File: config.mk
export PLATFORM = ihp-sg13g2
export DESIGN_NAME = uart_rx
export DESIGN_NICKNAME = d
export VERILOG_FILES = /design/src/rtl/uart_pkg.sv /design/src/rtl/uart_sync.sv /design/src/rtl/uart_rx.sv
export SDC_FILE = /design/constraint.sdc
export NUM_CORES = 1
export LEC_CHECK = 0
export ABC_AREA = 1
export BUFFER_PORTS_ARGS = -buffer_cell sg13g2_buf_4
export CAP_MARGIN = 15
export CORE_MARGIN = 22
export CORE_UTILIZATION = 40
export DETAILED_ROUTE_END_ITERATION = 12
export PLACE_DENSITY = 0.67
export SYNTH_ARGS = -nofsm -noshare
export SYNTH_HDL_FRONTEND = slang
export SYNTH_SLANG_ARGS = --single-unit
File: constraint.sdc
create_clock -name clk -period 2.3 [get_ports clk]
set_input_delay 0.46 -clock clk [delete_from_list [all_inputs] [get_ports clk]]
set_output_delay 0.46 -clock clk [all_outputs]
set_load 0.01 [all_outputs]
File: src/rtl/uart_pkg.sv
// Shared UART definitions: state encodings, widths and the baud-divider clamp.
package uart_pkg;

   localparam int unsigned DATA_W           = 8;
   localparam logic [15:0] DEFAULT_BAUD_DIV = 16'h43D;
   localparam int unsigned MIN_DIV          = 4;

   typedef enum logic [4:0] {
      IDLE      = 5'b00001,
      START     = 5'b00010,
      DATA      = 5'b00100,
      STOP      = 5'b01000,
      WAIT_IDLE = 5'b10000
   } uart_state_e;

   function automatic logic [15:0] clamp_div(input logic [15:0] div, input logic [15:0] min_div);
      return (div < min_div) ? min_div : div;
   endfunction

endpackage

File: src/rtl/uart_sync.sv
// Flop-chain synchroniser for an asynchronous serial line; resets to the idle (high) level.
module uart_sync #(
   parameter int unsigned STAGES = 2
) (
   input  logic clk,
   input  logic rst,
   input  logic din,
   output logic dout
);

   logic [STAGES-1:0] chain;

   always_ff @(posedge clk or negedge rst) begin
      if (!rst) begin
         chain <= '1;
      end else begin
         chain <= {chain[STAGES-2:0], din};
      end
   end

   assign dout = chain[STAGES-1];

endmodule

File: src/rtl/uart_rx.sv
// 8N1 UART receiver: mid-bit sampling with a run-time divider latched at each start bit.
module uart_rx #(
   parameter int unsigned SYNC_STAGES = 2,
   parameter int unsigned MIN_DIV     = uart_pkg::MIN_DIV
) (
   input  logic        clk,
   input  logic        rst,
   input  logic        rx_i,
   input  logic [15:0] baud_div,
   output logic [7:0]  data_out,
   output logic        rx_done,
   output logic        frame_err,
   output logic        busy
);
   import uart_pkg::*;

   logic              rx_s;
   uart_state_e       state;
   logic [15:0]       div_q;
   logic [15:0]       bit_cnt;
   logic [2:0]        bit_idx;
   logic [DATA_W-1:0] shift_q;
   logic              armed_q;
   logic [15:0]       half_m1;
   logic [15:0]       div_m1;

   uart_sync #(
      .STAGES (SYNC_STAGES)
   ) u_sync (
      .clk  (clk),
      .rst  (rst),
      .din  (rx_i),
      .dout (rx_s)
   );

   assign half_m1 = (div_q >> 1) - 16'd1;
   assign div_m1  = div_q - 16'd1;

   // Reset lands in WAIT_IDLE; armed_q holds it there until the synchroniser has flushed its
   // reset-high contents, so a line that is already low is never mistaken for a start edge.
   always_ff @(posedge clk or negedge rst) begin
      if (!rst) begin
         state     <= WAIT_IDLE;
         div_q     <= 16'(MIN_DIV);
         bit_cnt   <= 16'd0;
         bit_idx   <= 3'd0;
         shift_q   <= '0;
         armed_q   <= 1'b0;
         data_out  <= 8'h00;
         rx_done   <= 1'b0;
         frame_err <= 1'b0;
         busy      <= 1'b0;
      end else begin
         rx_done   <= 1'b0;
         frame_err <= 1'b0;
         bit_cnt   <= bit_cnt + 16'd1;
         unique case (state)
            IDLE: begin
               bit_cnt <= 16'd0;
               if (!rx_s) begin
                  state <= START;
                  busy  <= 1'b1;
                  div_q <= clamp_div(baud_div, 16'(MIN_DIV));
               end
            end
            START: begin
               if (bit_cnt == half_m1) begin
                  bit_cnt <= 16'd0;
                  bit_idx <= 3'd0;
                  if (!rx_s) begin
                     state <= DATA;
                  end else begin
                     state <= IDLE;
                     busy  <= 1'b0;
                  end
               end
            end
            DATA: begin
               if (bit_cnt == div_m1) begin
                  bit_cnt <= 16'd0;
                  shift_q <= {rx_s, shift_q[DATA_W-1:1]};
                  bit_idx <= bit_idx + 3'd1;
                  if (bit_idx == 3'd7) begin
                     state <= STOP;
                  end
               end
            end
            STOP: begin
               if (bit_cnt == div_m1) begin
                  bit_cnt <= 16'd0;
                  if (rx_s) begin
                     data_out <= shift_q;
                     rx_done  <= 1'b1;
                     state    <= IDLE;
                     busy     <= 1'b0;
                  end else begin
                     frame_err <= 1'b1;
                     state     <= WAIT_IDLE;
                  end
               end
            end
            WAIT_IDLE: begin
               if (bit_cnt == 16'(SYNC_STAGES - 1)) begin
                  armed_q <= 1'b1;
               end
               if (rx_s && armed_q) begin
                  state   <= IDLE;
                  busy    <= 1'b0;
                  bit_cnt <= 16'd0;
               end
            end
            default: begin
               state   <= WAIT_IDLE;
               busy    <= 1'b0;
               bit_cnt <= 16'd0;
            end
         endcase
      end
   end

endmodule

Word-level counts from Yosys, hierarchy flattened:

Cells that the tools add are included.

* add/subtract/negate cells: 4
* eq/ne operators: 15
* reduce and logical (&&, ||, !) cells: 10
* multiplexer cells: 29
* bitwise gates (word level): 2
* $lt $le $gt $ge: 1

Operators by type and width (number)
* 16-bit two-way mux: 4
* 16-bit one-hot mux with 3 select lines: 1
* 5-bit two-way mux: 7
* 16-bit == test: 2
* 5-bit one-hot mux with 5 select lines: 1
* 16-bit by 1-bit adder with 16-bit output, second input constant: 1
* 16-bit by 1-bit == test with 1-bit output, second input constant: 1
* 16-bit by 3-bit less-than comparator with 1-bit output, second input constant: 1
* 15-bit by 1-bit subtractor with 16-bit output, second input constant: 1
* 16-bit by 1-bit subtractor with 16-bit output, second input constant: 1
* 2-bit != test, second input constant: 6
* 1-bit two-way mux: 11
* 3-bit two-way mux: 3
* 3-bit one-hot mux with 2 select lines: 1
* 2-bit AND reduction: 3
* 3-bit AND reduction: 2
* 6-bit AND reduction: 1
* 5-bit by 1-bit == test with 1-bit output, second input constant: 1
* 5-bit by 2-bit == test with 1-bit output, second input constant: 1
* 5-bit by 3-bit == test with 1-bit output, second input constant: 1
* 5-bit by 4-bit == test with 1-bit output, second input constant: 1
* 5-bit == test, second input constant: 1
* 1-bit one-hot mux with 5 select lines: 1
* 5-bit AND reduction: 1
* other kinds (6): 7

* word-level logic and storage cells: 72
* register bits after elaboration: 62
* bits of input ports: 19

Longest topological paths before layout:

Gate-level depths: netlist of the first run.

* depth after elaboration: 4
* gate-level depth with buffers: 23
* depth with buffers taken out: 22

By module:

Synthesis of the first run repeated with hierarchy kept, for this count alone.

* cells, all modules: 481
* area, all modules: 6775.0 um^2

By module, submodules not included
* uart_rx: cells an instance 477, times used 1, area each 6662.5 um^2
* uart_sync: cells an instance 4, times used 1, area each 112.5 um^2

Worst setup path after synthesis of the first run:

OpenSTA, ideal clock, no wires.

* path kind: reg2reg
* start: reg div_q[2]
* end: reg bit_cnt[10]
* required time: 2.176 ns
* setup time: 0.124 ns
* cell stages (with the launch flop): 20
* slack: 0.247 ns
* data arrival time: 1.930 ns
* path through: dfrbpq_1 -> buf_16 -> inv_8 -> nor3_2 -> nand4_1 -> nor3_2 -> nand4_1 -> buf_4 -> nor3_2 -> nand3_1 -> nand2_2 -> nor2b_2 -> nor2_2 -> nand3_1 -> nand2_1 -> nand2_2 -> nor2_2 -> buf_8 -> buf_8 -> nor3_1

* word-level cells in the longest chain between the ends: 4

Ends and longest elaborated chain
* start: declaration: line uart_rx.sv:19 `logic [15:0] div_q;`
* start signal: assignment: line uart_rx.sv:44 `div_q <= 16'(MIN_DIV);`
* start signal: assignment: line uart_rx.sv:63 `div_q <= clamp_div(baud_div, 16'(MIN_DIV));`
* 16-bit by 1-bit subtractor with 16-bit output or 15-bit by 1-bit subtractor with 16-bit output (tied branches): line uart_rx.sv:37, uart_rx.sv:36
* 16-bit == test (on tied branches): line uart_rx.sv:79, uart_rx.sv:89, uart_rx.sv:67
* 16-bit two-way mux (on tied branches): line uart_rx.sv:79, uart_rx.sv:89, uart_rx.sv:67
* 16-bit one-hot mux with 3 select lines (*): line uart_rx.sv:57 `unique case (state)`
* end signal: assignment: line uart_rx.sv:56 `bit_cnt <= bit_cnt + 16'd1;`
* end: declaration: line uart_rx.sv:20 `logic [15:0] bit_cnt;`

Mark *: on every way between the ends. The rest lies on a longest branch, timed or not.
A chain may end at the register's enable or synchronous reset.

Worst setup path after layout of the first run:

* start: reg div_q[2]
* end: reg bit_cnt[14]

Same word-level chain as after synthesis.

==> reports/metrics.cfg, run 1 <==
[outcome]
status = complete, but fails checks
violations = fanout limit

[global_route]
grt_pass1_vias = 3220
grt_max_degree = 17
grt.overflow.total = 0
antenna_found_initial = 0
grtUsageTotal = 0.05314
grt_pass1_wl_um = 18870

[floorplanning]
initial_core_util = 0.4044
die_h_um = 173.5
die_area_um2 = 30110
core_area_um2 = 16590
die_w_um = 173.5
tap_cells = 0
rows = 34
ioPinCount = 30

[yosys]
synth_area_per_cell_um2 = 13.70
synth_seq_area_share = 0.4526
syn-num-nets = 509
ys_types = 27
synthFlopType = dfrbpq_1
synth_area_um2 = 6711
synthCells = 490
synth-seq-cells = 62
yosysWarnings = 1

[drt]
routedWlPerCell_um = 19.94
wl_um = 11470
routed-via-count = 3242
vias_per_cell = 5.638
firstDrtPassIters = 4
dr.first_iter.drc_count = 86
drc = 0
ant_nets = 0

[clocking]
max-clock-path-buffers = 2
cts_tree = built
cts_sinks = 62
clock_latency_ns = 0.33
cts_made_buffers = 17
path_clk_slew_ns = 0.03
htree_levels = 4
ctsHoldBuffers = 0
cts_root_buffer = buf_4

[power]
p_sw_frac = 0.2662
p_int_mw = 2.668
power_switching_mw = 0.9682
pwr-share-clk = 0.228
p_seq_frac = 0.505
power_density_nw_per_um2 = 462.7
combPwrFrac = 0.268
ir_drop_mv = 9.767
p_leak_nw = 583.0

[critical_path]
slowest_stage = dfrbpq_2
worstPathRequired_ns = 2.51
cp_max_fo = 8
path_class = reg2reg
critPathTopFamily = simple AND/OR/NAND/NOR gates
worstSetupStartpointType = flop
crit_top_cell = nand2_2
end_kind = flop
path_cells = inv_8 > nor3_2 > nand4_1 > nor3_2 > buf_2 > nand2_2 > nor2_2 > nand3_1 > nand2_1 > nand2_2 > xnor2_1 > nor2b_1 > nand3_1 > buf_4 > nand2_2 > nand2_2 > nor2_2 > buf_8 > buf_2 > nor3_1
worstReg2RegStart = div_q[2]
critPathMaxStageDelay_ns = 0.22
critPathArrivalTime_ns = 2.34
critPathBufInv = 5
cp-startpoint = div_q[2]

[sta]
slew_viol_final = 0
max_freq_mhz = 468.7
post-route-period-util = 0.9276
tightest_slew_ns = 0.3599
hold_viol = 0
finalClockSkew_ns = 0.005684
hold_ws_ns = 0.1938
drv_fanout = 1
relSlewSlack = 0.8565
period_needed_ns = 2.134
finalSetupViolCount = 0
rsz0062_at_grt = yes

[final_layout]
fin_util = 0.4737
drive_gt1_frac = 0.1670
nets = 594
syn2layout_area_growth_pct = 17.11
final_cell_area_um2 = 7860
antenna_cells = 0

[placed_design]
place_congestion = 0.4910
placed_cell_area_um2 = 7169
port_buffers = 29
post-dp-hpwl_um = 9036

[job]
drv_cap = 0

[worst_hold_path]
min_from = u_sync.chain[0]
hold_class = reg2reg

[flip-flops by register name (all words and copies together), names as in the netlist]
signal and cells:
state 5, busy 1, u_sync.chain 2, armed_q 1
rx_done 1, div_q 16, bit_idx 3, data_out 8
bit_cnt 16, frame_err 1, shift_q 8
[through the flow]
stage	cells	total power, mW	TNS [ns]	worst slack [ns]
3_3_place_gp	538	2.728	0	0.08603
2_1_floorplan	490	2.596	0	0.2466
5_1_grt	575	3.848	-0.1115	-0.02691
6_report	575	3.637	0	0.1665
4_1_cts	558	3.589	0	0.03084
3_5_place_dp	538	2.747	-0.03100	-0.009282
[power groups by stage]
stage	logic (mW)	clock network (mW)	registers, mW
final	0.974	0.828	1.84
after global placement	0.889	0	1.84
after floorplan	0.796	0	1.80
after global routing	1.10	0.889	1.86
after detailed placement	0.900	0	1.85
after CTS	0.911	0.847	1.83
[cell usage after synthesis, types with 5 or more instances]
master | count | area share
a21oi_1 | 10 | 0.014
o21ai_1 | 38 | 0.051
nor2_1 | 43 | 0.046
xnor2_1 | 25 | 0.054
nor2b_1 | 5 | 0.0068
dfrbpq_1 | 62 | 0.45
nand4_1 | 9 | 0.015
nor3_1 | 20 | 0.027
nand2_2 | 5 | 0.0081
nor4_1 | 6 | 0.0097
nand2_1 | 136 | 0.15
nand3_1 | 34 | 0.046
inv_1 | 64 | 0.052
nor2_2 | 5 | 0.0081
[cell usage in the layout, fill, tap and decap left out, types with 2 or more instances in the layout]
cell type,synthesis,layout
nand2_1,136,128
nand3_1,34,34
a21oi_1,10,9
buf_1,3,34
mux2_1,3,3
nor2b_1,5,4
nand2_2,5,13
buf_8,3,20
nor2b_2,1,2
nor2_2,5,9
nor4_1,6,6
o21ai_1,38,38
nor3_2,4,5
inv_1,64,65
nand2b_1,4,4
nand4_1,9,9
nor3_1,20,19
nor2_1,43,39
dfrbpq_2,0,3
buf_4,2,32
buf_2,3,9
dfrbpq_1,62,59
xnor2_1,25,25
[layer usage]
metal	wire, µm	global-route usage	vias up
Metal5	0	0	-
Metal4	241	0	0
Metal2	6689	0.1432	1409
Metal1	-	-	1785
Metal3	4536	0.07733	48
[final cells by class]
type | instances | area [µm²]
Clock inverter | 2 | 10.89
Clock buffer | 17 | 391.9
Fill cell | 1017 | 8735
Sequential cell | 62 | 3043
Multi-Input combinational cell | 351 | 3173
Timing Repair Buffer | 78 | 872.7
Inverter | 65 | 368.3
[what timing repair did]
action,in CTS,in global routing
resized for setup,1,30
pin swaps,1,12
setup endpoints to repair,8,41
setup buffers,1,17
gates cloned,0,0
[cells by family (layout without fill, tap and decap cells)]
logic type | Yosys count | count (layout) | synth area share
simple gates | 274 | 274 | 0.3347
buf+inv | 77 | 162 | 0.08354
flops | 62 | 62 | 0.4526
compound gates | 48 | 48 | 0.06488
xor+xnor | 26 | 26 | 0.05623
mux | 3 | 3 | 0.008110
[final timing paths]
kind                                        end  slack [ns]  cells past startpoint
worst min-delay path            u_sync.chain[1]        0.19                      0
max in group asynchronous             div_q[11]        1.38                      4
min in group asynchronous            shift_q[4]        0.34                      1
worst max register to register      bit_cnt[14]        0.17                     20
worst max-delay path                bit_cnt[14]        0.17                     20
worst min register to register  u_sync.chain[1]        0.19                      0
Note: power is estimated with default switching activity, not from simulation.
==> inputs of run 2 (changes only) <==
--- a/config.mk
+++ b/config.mk
@@ -10,6 +10,7 @@
 export CAP_MARGIN = 15
 export CORE_MARGIN = 22
 export CORE_UTILIZATION = 40
+export CTS_CLUSTER_SIZE = 4
 export DETAILED_ROUTE_END_ITERATION = 12
 export PLACE_DENSITY = 0.67
 export SYNTH_ARGS = -nofsm -noshare
==> constraint.sdc (replaced) <==
create_clock -name clk -period 2.3 [get_ports clk]
set_input_delay 0.23 -clock clk [delete_from_list [all_inputs] [get_ports clk]]
set_output_delay 0.23 -clock clk [all_outputs]
set_load 0.01 [all_outputs]
==> run 2 against run 1 <==
Effect of this change: the flow still finishes with violations (fanout limit); critical path type unchanged; count of clock-buffer cells in the layout is the same; highest routed layer unchanged; combinational power fell by 2.4%; clock skew decreased by 0.0021 ns; utilization shrank 0.79 points; sequential power about the same; first-iteration DRC count is 20% higher; wire length about the same; setup slack worse by 0.057 ns.
==> reports/metrics.cfg, run 2 (synthesized netlist as in run 1, its figures left out) <==
[drt]
drc = 0  ; unchanged
routedWlPerCell_um = 20.22  ; was 19.94 µm
firstDrtPassIters = 4  ; unchanged
dr_wl_metal4_um = 366  ; was 241 µm
routed-via-count = 3198  ; was 3242
ant_nets = 0  ; unchanged
wl_metal2_um = 6568  ; was 6689 µm
vias_per_cell = 5.640  ; was 5.638
wl_um = 11460  ; was 11470 µm
wl_metal3_um = 4527  ; was 4536 µm
dr.first_iter.drc_count = 103  ; was 86

[sta]
period_needed_ns = 2.190  ; was 2.134 ns
hold_viol = 0  ; unchanged
relSlewSlack = 0.8545  ; was 0.8565
drv_fanout = 1  ; unchanged
finalSetupViolCount = 0  ; unchanged
rsz0062_at_grt = yes  ; unchanged
max_freq_mhz = 456.6  ; was 468.7 MHz
tightest_slew_ns = 0.3649  ; was 0.3599 ns
finalClockSkew_ns = 0.003564  ; was 0.005684 ns
finalSetupTns_ns = 0  ; unchanged
post-route-period-util = 0.9523  ; was 0.9276
slew_viol_final = 0  ; unchanged

[worst_hold_path]
hold_class = in2reg  ; was reg2reg

[critical_path]
worstSetupStartpointType = flop  ; unchanged
slowest_stage = dfrbpq_2  ; unchanged
path_class = reg2reg  ; unchanged
critPathArrivalTime_ns = 2.40  ; was 2.34 ns
critPathMaxStageDelay_ns = 0.22  ; about the same
worstPathRequired_ns = 2.51  ; about the same
end_kind = flop  ; unchanged
path_cells = inv_8 > nor3_2 > nand4_1 > nor3_2 > buf_1 > nand2_2 > nor2_2 > nand3_1 > nand2_1 > nand2_1 > xnor2_1 > nor2b_1 > nand3_1 > buf_4 > nand2_2 > nand2_2 > nor2_2 > nand3_1 > nand2_1  ; was inv_8 > nor3_2 > nand4_1 > nor3_2 > buf_2 > nand2_2 > nor2_2 > nand3_1 > nand2_1 > nand2_2 > xnor2_1 > nor2b_1 > nand3_1 > buf_4 > nand2_2 > nand2_2 > nor2_2 > buf_8 > buf_2 > nor3_1
cp_max_fo = 8  ; unchanged

[power]
ir_drop_mv = 17.08  ; was 9.767 mV
p_seq_frac = 0.508  ; was 0.505
p_leak_nw = 587.7  ; was 583.0 nW
p_sw_frac = 0.2656  ; was 0.2662
combPwrFrac = 0.263  ; was 0.268
pwr-share-clk = 0.229  ; was 0.228
p_int_mw = 2.654  ; was 2.668 mW
power_density_nw_per_um2 = 467.7  ; was 462.7 nW/µm²
power_switching_mw = 0.9602  ; was 0.9682 mW

[global_route]
grt_pass1_vias = 3164  ; was 3220
grtUsageTotal = 0.05343  ; was 0.05314
grt_max_degree = 17  ; unchanged
antenna_found_initial = 0  ; unchanged
grt_pass1_wl_um = 18730  ; was 18870 µm
grt.overflow.total = 0  ; unchanged

[floorplanning]
rows = 34  ; unchanged
initial_core_util = 0.4044  ; unchanged
ioPinCount = 30  ; unchanged
die_area_um2 = 30110  ; unchanged
die_w_um = 173.5  ; unchanged
tap_cells = 0  ; unchanged
die_h_um = 173.5  ; unchanged
core_area_um2 = 16590  ; unchanged

[final_layout]
layout_commonest_cell = nand2_1  ; unchanged
fin_util = 0.4658  ; was 0.4737
antenna_cells = 0  ; unchanged
final_cell_area_um2 = 7729  ; was 7860 µm²
nFillCells = 1024  ; was 1017
reg.largest.list = bit_cnt (16), div_q (16)  ; unchanged
drive_gt1_frac = 0.1411  ; was 0.1670
seq_area_um2 = 3043  ; unchanged
syn2layout_area_growth_pct = 15.17  ; was 17.11%
most-common-layout-cells = nand2_1 (135), inv_1 (65), dfrbpq_1 (59)  ; was nand2_1 (128), inv_1 (65), dfrbpq_1 (59)
multi_input_area_um2 = 3128  ; was 3173 µm²
nets = 586  ; was 594

[placed_design]
placed_cell_area_um2 = 7160  ; was 7169 µm²
port_buffers = 29  ; unchanged
place_congestion = 0.4881  ; was 0.4910
post-dp-hpwl_um = 9101  ; was 9036 µm

[outcome]
violations = fanout limit  ; unchanged
status = complete, but fails checks  ; unchanged

[clocking]
cts_tree = built  ; unchanged
clock_latency_ns = 0.33  ; about the same
path_clk_slew_ns = 0.03  ; about the same
cts_root_buffer = buf_4  ; unchanged
max-clock-path-buffers = 2  ; unchanged
cts_sinks = 62  ; unchanged
cts_made_buffers = 17  ; unchanged
htree_levels = 4  ; unchanged

[job]
drv_cap = 0  ; unchanged

-- run 2: changes by cell type in the layout (fill, tap and decap cells not counted), moves of 2 or more --
cell,previous run,this run
buf_1,34,29
buf_8,20,18
nor2_1,39,42
nand2_1,128,135
nand2_2,13,6
nor2_2,9,6
buf_2,9,7
-- run 2: routing by layer --
layer | up-vias | global-route usage | part of all wire
Metal4 | 0 | 0 | 0.032
Metal2 | 1381 | 0.1447 | 0.57
Metal1 | 1767 | - | -
Metal3 | 50 | 0.07722 | 0.39
Metal5 | - | 0 | 0
-- run 2: cell type report --
class                   instances  share of cell area
multi-input cells             351              0.4047
inverters                      65             0.04765
repair buffers                 70              0.1019
clock inverters                 2            0.001408
flip-flops and latches         62              0.3937
clock buffers                  17             0.05070
-- run 2: stage by stage --
step | worst slack (ns) | std cells | hold WS (ns) | total power [mW]
6_report | 0.1097 | 567 | 0.06800 | 3.615
5_1_grt | -0.05222 | 567 | 0.03473 | 3.821
4_1_cts | 0.01759 | 556 | 0.05138 | 3.586
3_5_place_dp | 0.01707 | 536 | 0.1853 | 2.747
3_3_place_gp | 0.1030 | 536 | 0.1853 | 2.727
2_1_floorplan | 0.2466 | 490 | 0.1836 | 2.596
-- run 2: path summary, 6_finish.rpt --
check	cells after the start	end	slack [ns]	start
worst min-delay path	3	div_q[4]	0.07	baud_div[4]
min in group asynchronous	1	data_out[2]	0.10	rst
worst max register to register	19	state[2]	0.11	div_q[2]
max in group asynchronous	4	armed_q	1.53	rst
worst max-delay path	19	state[2]	0.11	div_q[2]
worst min register to register	0	u_sync.chain[1]	0.19	u_sync.chain[0]
-- run 2: critical path: cells and delay by family, from the launching register on --
| kind | cells | cell delay (ns) |
|---|---|---|
| flops | 1 | 0.22 |
| xor+xnor | 1 | 0.11 |
| simple gates | 15 | 1.50 |
| buf+inv | 3 | 0.24 |
-- run 2: what timing repair did --
| action | CTS | global route |
|---|---|---|
| setup endpoints to repair | 0 | 36 |
| gates resized for setup | 0 | 17 |
| hold buffers | 1 | 0 |
| setup buffers | 0 | 12 |
| endpoints found under the hold margin | 1 | 0 |
-- run 2: power groups by stage --
stage	logic [mW]	registers, mW	clock network [mW]
2_1_floorplan	0.796	1.80	0
3_5_place_dp	0.902	1.85	0
4_1_cts	0.906	1.83	0.848
3_3_place_gp	0.886	1.84	0
6_report	0.951	1.84	0.827
5_1_grt	1.07	1.86	0.891
==> inputs of run 3 (changes only) <==
--- a/config.mk
+++ b/config.mk
@@ -12,6 +12,7 @@
 export CORE_UTILIZATION = 40
 export CTS_CLUSTER_SIZE = 4
 export DETAILED_ROUTE_END_ITERATION = 12
+export MAX_ROUTING_LAYER = Metal4
 export PLACE_DENSITY = 0.67
 export SYNTH_ARGS = -nofsm -noshare
 export SYNTH_HDL_FRONTEND = slang
==> run 3 against run 2 <==
Effect of this change: the run still ends with fanout limit unresolved; combinational power rose by 0.4%; sequential power about the same; wire length is essentially flat; flip-flop and latch count did not move; utilization unchanged; clock power about the same; register-to-register slack about the same.
==> reports/metrics.cfg, run 3 (synthesized netlist as in run 1, its figures left out) <==
[sta]
rsz0062_at_grt = yes  ; unchanged
slew_viol_final = 0  ; unchanged
post-route-period-util = 0.9586  ; was 0.9523
finalSetupViolCount = 0  ; unchanged
relSlewSlack = 0.8526  ; was 0.8545
tightest_slew_ns = 0.3696  ; was 0.3649 ns
max_freq_mhz = 453.6  ; was 456.6 MHz
finalWorstSetupSlack_ns = 0.09525  ; was 0.1097 ns
finalClockSkew_ns = 0.004155  ; was 0.003564 ns
drv_fanout = 1  ; unchanged
period_needed_ns = 2.205  ; was 2.190 ns
hold_viol = 0  ; unchanged
hold_ws_ns = 0.06262  ; was 0.06800 ns

[critical_path]
worstReg2RegStart = div_q[2]  ; unchanged
worstSetupStartpointType = flop  ; unchanged
r2r-end = state[4]  ; was state[2]
r2r_cells = 19  ; unchanged
rrSetupSlack_ns = 0.1  ; was 0.11 ns
critPathArrivalTime_ns = 2.42  ; was 2.40 ns
end_kind = flop  ; unchanged
timing.critical_path.to = state[4]  ; was state[2]
path_class = reg2reg  ; unchanged
cp_max_fo = 8  ; unchanged
cp-startpoint = div_q[2]  ; unchanged
worstPathRequired_ns = 2.51  ; about the same

[clocking]
htree_levels = 4  ; unchanged
max-clock-path-buffers = 2  ; unchanged
cts_made_buffers = 17  ; unchanged
path_clk_slew_ns = 0.03  ; about the same
cts_tree = built  ; unchanged
cts_sinks = 62  ; unchanged
cts_root_buffer = buf_4  ; unchanged
clock_latency_ns = 0.34  ; was 0.33 ns

[drt]
wl_um = 11470  ; was 11460 µm
routed-via-count = 3232  ; was 3198
dr.first_iter.drc_count = 93  ; was 103
drc = 0  ; unchanged
firstDrtPassIters = 4  ; unchanged
routedWlPerCell_um = 20.23  ; was 20.22 µm
ant_nets = 0  ; unchanged
vias_per_cell = 5.700  ; was 5.640

[final_layout]
syn2layout_area_growth_pct = 15.17  ; unchanged
layout_commonest_cell = nand2_1  ; unchanged
reg.largest.list = bit_cnt (16), div_q (16)  ; unchanged
final_cell_area_um2 = 7729  ; unchanged
antenna_cells = 0  ; unchanged
drive_gt1_frac = 0.1411  ; unchanged
nets = 586  ; unchanged
most-common-layout-cells = nand2_1 (135), inv_1 (65), dfrbpq_1 (59)  ; unchanged
fin_util = 0.4658  ; unchanged

[floorplanning]
initial_core_util = 0.4044  ; unchanged
die_area_um2 = 30110  ; unchanged
ioPinCount = 30  ; unchanged
core_area_um2 = 16590  ; unchanged
tap_cells = 0  ; unchanged
die_w_um = 173.5  ; unchanged
rows = 34  ; unchanged
die_h_um = 173.5  ; unchanged

[placed_design]
placed_cell_area_um2 = 7160  ; unchanged
post-dp-hpwl_um = 9101  ; unchanged
pre_cts_ws_ns = 0.01707  ; unchanged
port_buffers = 29  ; unchanged
place_congestion = 0.6022  ; was 0.4881

[global_route]
grt_pass1_vias = 3176  ; was 3164
grtUsageTotal = 0.07455  ; was 0.05343
grt_pass1_wl_um = 18780  ; was 18730 µm
antenna_found_initial = 0  ; unchanged
grt.overflow.total = 0  ; unchanged
grt_max_degree = 17  ; unchanged

[worst_hold_path]
hold_class = in2reg  ; unchanged

[outcome]
status = complete, but fails checks  ; unchanged
violations = fanout limit  ; unchanged

[power]
power.total_mw = 3.621  ; was 3.615 mW
p_leak_nw = 587.7  ; about the same
power_density_nw_per_um2 = 468.5  ; was 467.7 nW/µm²
ir_drop_mv = 17.32  ; was 17.08 mV

[job]
drv_cap = 0  ; unchanged

[run 3: cell counts in the layout (fill, tap and decap cells not counted)]
Identical to the previous run, type by type.
[run 3: critical path, cell delays in order, from the launching register on]
cell and delay, ns:
dfrbpq_2 0.22, inv_8 0.03, nor3_2 0.09, nand4_1 0.17
nor3_2 0.17, buf_1 0.11, nand2_2 0.05, nor2_2 0.08
nand3_1 0.14, nand2_1 0.06, nand2_1 0.07, xnor2_1 0.11
nor2b_1 0.12, nand3_1 0.08, buf_4 0.10, nand2_2 0.04
nand2_2 0.07, nor2_2 0.18, nand3_1 0.13, nand2_1 0.06
[run 3: repair_timing]
action,4_1_cts,5_1_grt
endpoints found under the hold margin,1,0
setup endpoints to repair,0,36
setup buffers,0,12
hold buffers,1,0
resized for setup,0,17
[run 3: routing by layer]
layer   routed length, µm  GRT usage  part of all wire
Metal5                  0          -                 0
Metal4                271          0             0.024
Metal3               4550    0.07665              0.40
Metal2               6649     0.1463              0.58
[run 3: per-stage QoR]
step	setup TNS (ns)	cells
global placement	0	536
detailed placement	0	536
finish	0	567
global route	-0.9484	567
CTS	0	556
floorplan	0	490
[run 3: power by group]
group	internal (mW)	switching, mW
registers	1.71	0.124
clock network	0.526	0.304
logic	0.417	0.537
[run 3: worst min-delay path by stage]
stage / startpoint / cells past startpoint / slack [ns] / to
after global routing: baud_div[0] / 3 / 0.03 / div_q[0]
after floorplan: u_sync.chain[0] / 0 / 0.18 / u_sync.chain[1]
final: baud_div[0] / 3 / 0.06 / div_q[0]
after global placement: u_sync.chain[0] / 0 / 0.19 / u_sync.chain[1]
after detailed placement: u_sync.chain[0] / 0 / 0.19 / u_sync.chain[1]
after CTS: baud_div[4] / 3 / 0.05 / div_q[4]
[run 3: area by class of cell]
type / instances / area, µm²
clock buffer: 17 / 391.9
inverter: 65 / 368.3
timing repair buffer: 70 / 787.5
multi-input combinational: 351 / 3128
sequential: 62 / 3043
fill: 1024 / 8865
clock inverter: 2 / 10.89
